[src/rtl/mmio_responder.sv]
// mmio_responder: memory-mapped GPIO, timer and TX FIFO block decoded at 0xFF00-0xFF0F.
// Loads answer with a one-cycle strobe two cycles after the request. Stores complete in one cycle.

module mmio_responder (
  input  logic        clk,
  input  logic        reset,
  input  logic [15:0] req_addr,
  input  logic [15:0] req_wdata,
  input  logic        req_wren,
  input  logic        req_rden,
  output logic [15:0] rsp_rdata,
  output logic        rsp_valid,
  input  logic [15:0] gpio_in,
  output logic [15:0] gpio_out,
  output logic [15:0] fifo_out_data,
  output logic        fifo_out_valid,
  input  logic        fifo_out_ready,
  output logic        timer_irq
);

  typedef enum logic [1:0] {
    IDLE = 2'd0,
    RD1  = 2'd1,
    RD2  = 2'd2
  } rd_state_t;

  rd_state_t   r_state;
  rd_state_t   w_state_nxt;
  logic        w_capture;
  logic        w_strobe;

  logic [15:0] r_raddr;
  logic [15:0] r_rdata;
  logic        r_valid;

  logic [15:0] r_gpio_out;
  logic [15:0] r_sync1;
  logic [15:0] r_sync2;
  logic [15:0] r_cnt;
  logic [15:0] r_cmp;
  logic        r_irq;
  logic        r_ovf;

  logic [15:0] r_mem [4];
  logic [1:0]  r_wptr;
  logic [1:0]  r_rptr;
  logic [2:0]  r_count;

  logic        w_idle;
  logic        w_wr;
  logic        w_rd_start;
  logic        w_hit;
  logic        w_we_gpio;
  logic        w_we_cnt;
  logic        w_we_cmp;
  logic        w_we_fifo;
  logic        w_we_clr;
  logic        w_full;
  logic        w_empty;
  logic        w_pop;
  logic        w_push;
  logic        w_drop;
  logic        w_wrap;
  logic [15:0] w_status;
  logic [15:0] w_rmux;
  logic [2:0]  w_count_nxt;

  // Requests are only accepted in IDLE; a store beats a simultaneous load.
  assign w_idle     = (r_state == IDLE);
  assign w_wr       = w_idle & req_wren;
  assign w_rd_start = w_idle & req_rden & ~req_wren;
  assign w_hit      = (req_addr[15:4] == 12'hFF0);

  // Store address decode
  always_comb begin
    w_we_gpio = 1'b0;
    w_we_cnt  = 1'b0;
    w_we_cmp  = 1'b0;
    w_we_fifo = 1'b0;
    w_we_clr  = 1'b0;
    if (w_wr && w_hit) begin
      case (req_addr[3:0])
        4'h0:    w_we_gpio = 1'b1;
        4'h2:    w_we_cnt  = 1'b1;
        4'h3:    w_we_cmp  = 1'b1;
        4'h5:    w_we_fifo = 1'b1;
        4'h6:    w_we_clr  = 1'b1;
        default: w_we_gpio = 1'b0;
      endcase
    end else begin
      w_we_gpio = 1'b0;
    end
  end

  // Read FSM next-state and control strobes
  always_comb begin
    w_state_nxt = r_state;
    w_capture   = 1'b0;
    w_strobe    = 1'b0;
    case (r_state)
      IDLE: begin
        if (w_rd_start) begin
          w_state_nxt = RD1;
        end else begin
          w_state_nxt = IDLE;
        end
      end
      RD1: begin
        w_state_nxt = RD2;
        w_capture   = 1'b1;
      end
      RD2: begin
        w_state_nxt = IDLE;
        w_strobe    = 1'b1;
      end
      default: w_state_nxt = IDLE;
    endcase
  end

  assign w_full   = (r_count == 3'd4);
  assign w_empty  = (r_count == 3'd0);
  assign w_status = {9'd0, r_ovf, r_count, w_empty, w_full, r_irq};

  // Load data mux on the latched address
  always_comb begin
    w_rmux = 16'h0000;
    if (r_raddr[15:4] == 12'hFF0) begin
      case (r_raddr[3:0])
        4'h0:    w_rmux = r_gpio_out;
        4'h1:    w_rmux = r_sync2;
        4'h2:    w_rmux = r_cnt;
        4'h3:    w_rmux = r_cmp;
        4'h4:    w_rmux = w_status;
        default: w_rmux = 16'h0000;
      endcase
    end else begin
      w_rmux = 16'h0000;
    end
  end

  // Read FSM state, latched address and response registers
  always_ff @(posedge clk) begin
    if (!reset) begin
      r_state <= IDLE;
      r_raddr <= 16'h0000;
      r_rdata <= 16'h0000;
      r_valid <= 1'b0;
    end else begin
      r_state <= w_state_nxt;
      r_valid <= w_strobe;
      if (w_rd_start) begin
        r_raddr <= req_addr;
      end
      if (w_capture) begin
        r_rdata <= w_rmux;
      end
    end
  end

  // A CPU write to the counter suppresses the wrap and its interrupt.
  assign w_wrap = (r_cnt == r_cmp) & ~w_we_cnt;

  // GPIO, input synchronizer, timer and sticky interrupt state
  always_ff @(posedge clk) begin
    if (!reset) begin
      r_gpio_out <= 16'h0000;
      r_sync1    <= 16'h0000;
      r_sync2    <= 16'h0000;
      r_cnt      <= 16'h0000;
      r_cmp      <= 16'h0000;
      r_irq      <= 1'b0;
    end else begin
      r_sync1 <= gpio_in;
      r_sync2 <= r_sync1;
      if (w_we_gpio) begin
        r_gpio_out <= req_wdata;
      end
      if (w_we_cmp) begin
        r_cmp <= req_wdata;
      end
      if (w_we_cnt) begin
        r_cnt <= req_wdata;
      end else if (w_wrap) begin
        r_cnt <= 16'h0000;
      end else begin
        r_cnt <= r_cnt + 16'd1;
      end
      if (w_wrap) begin
        r_irq <= 1'b1;
      end else if (w_we_clr) begin
        r_irq <= 1'b0;
      end
    end
  end

  // A push into a full FIFO only lands if a pop frees the slot in the same cycle.
  assign w_pop  = ~w_empty & fifo_out_ready;
  assign w_push = w_we_fifo & (~w_full | w_pop);
  assign w_drop = w_we_fifo & w_full & ~w_pop;

  // FIFO occupancy update
  always_comb begin
    w_count_nxt = r_count;
    case ({w_push, w_pop})
      2'b10:   w_count_nxt = r_count + 3'd1;
      2'b01:   w_count_nxt = r_count - 3'd1;
      default: w_count_nxt = r_count;
    endcase
  end

  // FIFO storage, pointers, count and overflow flag
  always_ff @(posedge clk) begin
    if (!reset) begin
      for (int i = 0; i < 4; i++) begin
        r_mem[i] <= 16'h0000;
      end
      r_wptr  <= 2'd0;
      r_rptr  <= 2'd0;
      r_count <= 3'd0;
      r_ovf   <= 1'b0;
    end else begin
      r_count <= w_count_nxt;
      if (w_push) begin
        r_mem[r_wptr] <= req_wdata;
        r_wptr        <= r_wptr + 2'd1;
      end
      if (w_pop) begin
        r_rptr <= r_rptr + 2'd1;
      end
      if (w_drop) begin
        r_ovf <= 1'b1;
      end else if (w_we_clr) begin
        r_ovf <= 1'b0;
      end
    end
  end

  assign rsp_rdata      = r_rdata;
  assign rsp_valid      = r_valid;
  assign gpio_out       = r_gpio_out;
  assign fifo_out_data  = r_mem[r_rptr];
  assign fifo_out_valid = ~w_empty;
  assign timer_irq      = r_irq;

endmodule

[config.mk]
export PLATFORM = ihp-sg13g2
export DESIGN_NAME = mmio_responder
export DESIGN_NICKNAME = d
export VERILOG_FILES = /design/src/rtl/mmio_responder.sv
export SDC_FILE = /design/constraint.sdc
export NUM_CORES = 1
export LEC_CHECK = 0
export BUFFER_PORTS_ARGS = -buffer_cell sg13g2_buf_2
export CORE_MARGIN = 24
export CORE_UTILIZATION = 45
export CTS_BUF_LIST = sg13g2_buf_4
export DETAILED_ROUTE_END_ITERATION = 7
export MAX_ROUTING_LAYER = Metal4
export PLACE_DENSITY = 0.68
export SLEW_MARGIN = 25
export SYNTH_ARGS = -nofsm -noshare
export SYNTH_HDL_FRONTEND = slang
export SYNTH_SLANG_ARGS = --single-unit
[constraint.sdc]
create_clock -name clk -period 1.2 [get_ports clk]
set_input_delay 0.06 -clock clk [delete_from_list [all_inputs] [get_ports clk]]
set_output_delay 0.06 -clock clk [all_outputs]
set_load 0.03 [all_outputs]
[ihp-sg13g2_excerpts/config.mk]
# Excerpt of ihp-sg13g2/config.mk
# The design's config.mk overrides what is set with ?=.
export DONT_USE_CELLS += \
sg13g2_lgcp_1 \
sg13g2_sighold \
sg13g2_slgcp_1 \
sg13g2_dfrbp_2
export CORE_MARGIN ?= 17.5
export PLACE_DENSITY ?= 0.65
export MIN_ROUTING_LAYER    ?= Metal2
export MAX_ROUTING_LAYER    ?= Metal5
[ihp-sg13g2_excerpts/tech.lef]
# Excerpt of ihp-sg13g2/lef/sg13g2_tech.lef
LAYER Metal1
  TYPE ROUTING ;
  DIRECTION HORIZONTAL ;
  PITCH 0.42 ;
  WIDTH 0.16 ;
END Metal1
LAYER Metal2
  TYPE ROUTING ;
  DIRECTION VERTICAL ;
  PITCH 0.48 ;
  WIDTH 0.20 ;
END Metal2
LAYER Metal3
  TYPE ROUTING ;
  DIRECTION HORIZONTAL ;
  PITCH 0.42 ;
  WIDTH 0.20 ;
END Metal3
LAYER Metal4
  TYPE ROUTING ;
  DIRECTION VERTICAL ;
  PITCH 0.48 ;
  WIDTH 0.20 ;
END Metal4
LAYER Metal5
  TYPE ROUTING ;
  DIRECTION HORIZONTAL ;
  PITCH 0.42 ;
  WIDTH 0.20 ;
END Metal5
# Excerpt of ihp-sg13g2/lef/sg13g2_stdcell.lef
SITE CoreSite
  CLASS CORE ;
  SIZE 0.48 BY 3.78 ;
END CoreSite
[ihp-sg13g2_excerpts/setRC.tcl]
# Excerpt of ihp-sg13g2/setRC.tcl
# kohm/um and pF/um, for estimates until the routed wires are extracted.
set_layer_rc -layer Metal2 -resistance 2.53519E-03 -capacitance 1.69121E-04
set_layer_rc -layer Metal3 -resistance 1.54329E-03 -capacitance 1.82832E-04
set_layer_rc -layer Metal4 -resistance 6.31424E-04 -capacitance 1.66454E-04
set_layer_rc -layer Metal5 -resistance 6.84051E-04 -capacitance 8.57431E-05
set_wire_rc -signal -resistance 2.07259E-03 -capacitance 1.73072E-04
set_wire_rc -clock -resistance 2.48603E-03 -capacitance 1.44812E-04
[ihp-sg13g2_excerpts/cells.lib]
/* An excerpt, not the whole library; the values are those that the flow read. Cells: for some kinds
   of gate, the type with the most instances after synthesis. It also covers part of the worst setup
   path after synthesis. Some of that path's arcs have their delay table, in full. Everything else
   is left out. */
/* ihp-sg13g2/lib/sg13g2_stdcell_typ_1p20V_25C.lib */
library (sg13g2_stdcell_typ_1p20V_25C) {
  delay_model : table_lookup;
  capacitive_load_unit (1,pf);
  leakage_power_unit : "1pW";
  time_unit : "1ns";
  voltage_unit : "1V";
  nom_temperature : 25;
  nom_voltage : 1.2;
  operating_conditions (sg13g2_stdcell_typ_1p20V_25C) {
    process : 1;
    temperature : 25;
    voltage : 1.2;
  }
  lu_table_template (TIMING_DELAY_7x7ds1) {
    variable_1 : input_net_transition;
    variable_2 : total_output_net_capacitance;
  }
  cell (sg13g2_a21oi_1) {
    area : 9.072;
    cell_leakage_power : 114.477;
    pin (Y) {
      direction : "output";
      function : "!((A1*A2)+B1)";
    }
    pin (A1) {
      direction : "input";
      capacitance : 0.00301392;
    }
    pin (A2) {
      direction : "input";
      capacitance : 0.00304949;
    }
    pin (B1) {
      direction : "input";
      capacitance : 0.00287829;
    }
  }
  cell (sg13g2_and2_1) {
    area : 9.072;
    cell_leakage_power : 137.61;
    pin (X) {
      direction : "output";
      function : "(A*B)";
      timing () {
        related_pin : "B";
        timing_sense : positive_unate;
        timing_type : combinational;
        cell_rise (TIMING_DELAY_7x7ds1) {
          index_1 ("0.0186, 0.0966, 0.174, 0.3294, 0.6408, 1.263, 2.5074");
          index_2 ("0.001, 0.0234, 0.039, 0.0648, 0.108, 0.18, 0.3");
          values ( \
            "0.0708644, 0.139707, 0.183297, 0.254913, 0.374553, 0.573992, 0.906072", \
            "0.101782, 0.171414, 0.21506, 0.286705, 0.406499, 0.60576, 0.938076", \
            "0.12286, 0.19369, 0.237393, 0.309169, 0.428788, 0.628273, 0.960245", \
            "0.153264, 0.226618, 0.270243, 0.341977, 0.461873, 0.661303, 0.993491", \
            "0.194895, 0.275986, 0.319144, 0.390797, 0.510158, 0.709518, 1.04161", \
            "0.249501, 0.343695, 0.388548, 0.460117, 0.57928, 0.778562, 1.11102", \
            "0.321032, 0.436225, 0.485923, 0.559083, 0.679413, 0.879465, 1.2122" \
          );
        }
      }
    }
    pin (A) {
      direction : "input";
      capacitance : 0.00254256;
    }
    pin (B) {
      direction : "input";
      capacitance : 0.00253612;
    }
  }
  cell (sg13g2_buf_1) {
    area : 7.2576;
    cell_leakage_power : 110.317;
    pin (X) {
      direction : "output";
      function : "A";
    }
    pin (A) {
      direction : "input";
      capacitance : 0.00226339;
    }
  }
  cell (sg13g2_dfrbpq_1) {
    area : 48.9888;
    cell_leakage_power : 510.516;
    pin (Q) {
      direction : "output";
      function : "IQ";
      timing () {
        related_pin : "CLK";
        timing_sense : non_unate;
        timing_type : rising_edge;
        cell_fall (TIMING_DELAY_7x7ds1) {
          index_1 ("0.0186, 0.0966, 0.174, 0.3294, 0.6408, 1.263, 2.5074");
          index_2 ("0.001, 0.0234, 0.039, 0.0648, 0.108, 0.18, 0.3");
          values ( \
            "0.154285, 0.209118, 0.243731, 0.300859, 0.396453, 0.555453, 0.820278", \
            "0.191894, 0.246853, 0.281603, 0.338701, 0.434144, 0.593605, 0.857955", \
            "0.217177, 0.272107, 0.306819, 0.363899, 0.459339, 0.618299, 0.883161", \
            "0.253708, 0.308658, 0.343414, 0.400468, 0.495945, 0.654813, 0.919667", \
            "0.304544, 0.359502, 0.394272, 0.451322, 0.546755, 0.705678, 0.97054", \
            "0.373717, 0.428682, 0.463415, 0.520528, 0.615938, 0.774976, 1.03977", \
            "0.460282, 0.51517, 0.549932, 0.607023, 0.702482, 0.861511, 1.12629" \
          );
        }
      }
    }
    pin (CLK) {
      direction : "input";
      capacitance : 0.00276968;
    }
    pin (D) {
      direction : "input";
      capacitance : 0.00141962;
    }
    pin (RESET_B) {
      direction : "input";
      capacitance : 0.00508666;
    }
    ff (IQ,IQN) {
      clear : "RESET_B'";
      clocked_on : "CLK";
      next_state : "D";
    }
  }
  cell (sg13g2_o21ai_1) {
    area : 9.072;
    cell_leakage_power : 126.64;
    pin (Y) {
      direction : "output";
      function : "!((A1+A2)*B1)";
    }
    pin (A1) {
      direction : "input";
      capacitance : 0.00337155;
    }
    pin (A2) {
      direction : "input";
      capacitance : 0.0033406;
    }
    pin (B1) {
      direction : "input";
      capacitance : 0.00320963;
    }
  }
}
# Cells and area after synthesis, for the excerpt's cell types
synth_cells_by_type:
  columns: ["cell_type", "n", "area_um2"]
  rows:
  - ["dfrbpq_1", 190, 9307.9]
  - ["a21oi_1", 98, 889.1]
  - ["and2_1", 82, 743.9]
  - ["buf_1", 82, 595.1]
  - ["o21ai_1", 78, 707.6]
  - ["types not in the excerpt (27)", 445, 5469.7]
  - ["all cells", 975, 17713.3]

# Cell delays on the worst setup path before layout
# No wires, ideal clock.
synth_path_start:
  kind: "register to register"
  launch_clock_arrival_ns: 0.0000
synth_arcs:
  columns: ["cell_type", "arc", "edges", "input_slew_ns", "load_pF", "cell_delay_ns", "t_out_ns"]
  rows:
  - ["dfrbpq_1", "CLK -> Q", "rise -> fall", 0.0000, 0.0084, 0.1634, 0.1634]
  - ["or2_1", "A -> X", "fall -> fall", 0.0356, 0.0139, 0.1364, 0.2997]
  - ["nor4_2", "A -> Y", "fall -> rise", 0.0593, 0.0140, 0.2025, 0.5022]
  - ["nand4_1", "B -> Y", "rise -> fall", 0.1790, 0.0036, 0.1388, 0.6410]
  - ["buf_4", "A -> X", "fall -> fall", 0.0959, 0.0384, 0.1259, 0.7668]
  - ["buf_8", "A -> X", "fall -> fall", 0.0456, 0.0500, 0.0933, 0.8601]
  - ["mux2_1", "S -> X", "fall -> rise", 0.0349, 0.0026, 0.1274, 0.9875]
  - ["and2_1", "B -> X", "rise -> rise", 0.0364, 0.0014, 0.0792, 1.0667]
synth_capture:
  arrival_time_ns: 1.0667
  t_required_ns: 1.0832
  slack_ns: 0.0164

==> run_results.csv <==
group,metric,value,unit
finish,fill_cells,1970,
power,power_density,525.0,nW/um^2
sta,hold_violations,0,
finish,areaGrowthSynthToFinish,31.93,%
power,p_comb_share,4.8,%
synthesis,synthTopCellsByCount,"dfrbpq_1, a21oi_1, and2_1, buf_1, o21ai_1",
sta,period_minus_slack,1.303,ns
finish,final_area,23370,um^2
drt,avgRoutedWirePerCell,26.19,um
placed_design,place_congestion,0.6211,
finish,seqCellArea,9313,um^2
global_route,gr-total-overflow,0,
status,failed_checks,"fanout limit, setup timing",
setup_path,cp_max_fo,7,
setup_path,critical_path.endpoint_type,"flip-flop",
drt,drt-total-wl,38.16,mm
setup_path,start_kind,"flip-flop",
drt,first_iter_violations,470,
finish,drive_above_1_share,18.26,%
synthesis,netlist_area,17710,um^2
cts,numCtsBuffers,49,
drt,routed-via-count,8231,
worst_hold_path,min-delay-path-class,"input port to flip-flop",
sta,tns,-6.043,ns
drt,vias_per_cell,5.649,
floorplan,tap_cells,0,
sta,timing.final.crit_share,108.6,%
drt,drc,0,
synthesis,synth.distinct_cells,32,
power,leakagePower,1074,nW
power,p_int,10.39,mW
cts,cts-root-buf,"buf_4",
sta,setup_ws,-0.1026,ns
worst_hold_path,min_to,"r_state[0]",
power,swShare,15.27,%
finish,multi_input_area,7474,um^2
finish,utilization,61.15,%
global_route,grt_max_degree,17,
global_route,antenna_found_initial,0,
placed_design,hpwl,29.08,mm
power,irDropWorstVdd,7229,uV
finish,finalNetCount,1510,
floorplan,rows,51,
cts,clock_latency,0.41,ns
global_route,grt_pass1_vias,8536,
finish,diodes,0,
setup_path,worst_r2r_path_depth,9,
drt,firstDrtPassIters,5,
synthesis,syn_inst,975,
run,timing.max_cap.violations,0,
cts,cts_tree,"done",
power,p_sw,1.874,mW
drt,antenna_left,0,
cts,cts_max_path_buffers,3,
setup_path,rrSetupSlack,-0.10,ns
floorplan,die_w,246.4,um
cts,clock_sinks,190,
synthesis,dominantRegCellSynth,"dfrbpq_1",
setup_path,cp.required,1.47,ns
setup_path,timing.critical_path.mode_cell,"buf_16",
synthesis,yosysTopAreaCellShare,52.55,%
setup_path,crit_path_max_incr_delay,0.18,ns
sta,rsz0062_at_grt,"yes",
setup_path,worstPathArrival,1.58,ns
power,power.share.sequential,70.4,%
power,p_clk_share,24.7,%
floorplan,core_area,38220,um^2
cts,cts.reportedPaths.clkPinSlew,0.05,ns
synthesis,ys_top_cells_by_area,"dfrbpq_1, mux2_1, a21oi_1, and2_1, o21ai_1",
setup_path,critPathSlowestCell,"dfrbpq_1",
placed_design,io_buffers,103,
sta,final-setup-viol-count,111,
synthesis,postSynthAreaPerCell,18.17,um^2
synthesis,seq_area_frac_synth,52.55,%
synthesis,synth_top_area_cell,"dfrbpq_1",
setup_path,timing.rr.start,"r_state[1]",
sta,worstMarginPinSlew,0.2215,ns
setup_path,critPathBufInv,4,
sta,maxSlewHeadroom,91.17,%
setup_path,worstSetupPathType,"flip-flop to flip-flop",
worst_hold_path,min_from,"req_wren",
global_route,grt_pass1_wl,59.02,mm
cts,htree_levels,5,
floorplan,die_y,246.4,um
setup_path,reg2reg_to,"r_mem[3][3]",
status,status,"finished, violations left",
placed_design,placed_cell_area,20890,um^2
sta,drv_fanout,1,
power,power,12.27,mW
floorplan,fp.dieArea,60720,um^2
synthesis,synth_warnings,1,
floorplan,io_pins,104,
worst_hold_path,hold_depth,5,
setup_path,cp_cell_sequence,"or2_1 > nor4_2 > buf_1 > nand4_1 > buf_4 > buf_16 > buf_16 > o21ai_1 > a21oi_1",
sta,skew,0.01224,ns
synthesis,synth.most_common_cell,"dfrbpq_1",
sta,drv_slew,0,
setup_path,crit_family,"buffers and inverters",
synthesis,ys_ff_latch,190,
sta,hold_ws,0.04529,ns
global_route,grt_usage,11.35,%
floorplan,initial_core_util,46.35,%
sta,timing.fmax,767.7,MHz
[cell usage in the layout, fill, tap and decap left out, drive strengths merged]
master       instances
a21oi               98
mux4                16
and3                 4
a21o                19
a22oi               19
or3                  2
or4                  1
nand3b               2
nand2b              19
xor2                26
dfrbpq             190
and4                 3
nor2b                7
nor4                16
and2                82
tiehi              190
mux2                62
xnor2                8
o21ai               78
nand4               30
or2                  5
dlygate4sd3         50
nor3                 9
inv                 12
buf                355
nor2                17
nand2               62
nand3               75
[per-stage QoR]
stage	instances	setup slack (ns)
floorplan	1164	0.01645
global placement	1336	-0.09046
detailed placement	1336	-0.1659
CTS	1444	-0.08037
global route	1457	-0.2023
finish	1457	-0.1026
[how the worst max path moves through the flow]
stage	from	endpoint	slack, ns	cells after the start
after CTS	r_state[1]	r_mem[0][11]	-0.08	9
after global placement	r_state[0]	r_mem[0][13]	-0.09	9
after detailed placement	r_state[0]	r_mem[0][13]	-0.17	9
final	r_state[1]	r_mem[3][3]	-0.10	9
after global routing	r_state[1]	r_mem[3][3]	-0.20	9
after floorplan	r_state[0]	gpio_out[10]	0.02	7
[registers in the layout (all words and copies together) (netlist names), named ones only]
name,cells
gpio_out,16
r_cmp,16
r_cnt,16
r_count,3
r_mem,64
r_ovf,1
r_raddr,16
r_rptr,2
r_state,2
r_sync1,16
r_sync2,16
r_wptr,2
rsp_rdata,16
rsp_valid,1
timer_irq,1
[power by group through the flow]
stage | sequential [mW] | combinational (mW) | clock, mW
floorplan | 8.75 | 0.286 | 0
global placement | 8.75 | 0.459 | 0
detailed placement | 8.75 | 0.463 | 0
CTS | 8.64 | 0.568 | 3.07
global route | 8.63 | 0.652 | 3.34
finish | 8.64 | 0.592 | 3.04
[layer usage]
layer	wire (um)	global-route usage [%]
Metal5	0	-
Metal3	16290	12.90
Metal2	21060	20.73
Metal4	812	0
[tightest hold or removal path, cell delays in order]
cell and delay (ns):
buf_2 0.07, nor2b_1 0.05, nand2b_2 0.07, buf_4 0.13
nor2_1 0.04
[final cells by class]
type                    instances  area share [%]
tie cells                     190           5.901
repair buffers                356           18.94
inverters                      10          0.2329
clock inverters                 2         0.04658
flip-flops and latches        190           39.85
multi-input cells             660           31.98
clock buffers                  49           3.043
[kinds of logic after synthesis]
group / Yosys count / synth area share (%)
other: 1 / 0.04097
muxes: 78 / 9.792
xor gates and xnor gates: 34 / 2.786
AOI/OAI and AO/OA: 214 / 11.54
DFF: 190 / 52.55
buffers and inverters: 124 / 5.951
and+or+nand+nor: 334 / 17.34
[timing repair]
item / in CTS / in global routing
hold endpoints to repair: 138 / 0
resized for setup: 48 / 53
pin swaps: 55 / 38
setup buffers: 7 / 13
hold buffers: 50 / 0
endpoints found under the setup margin: 138 / 164
Note: power is estimated with default switching activity, not from simulation.
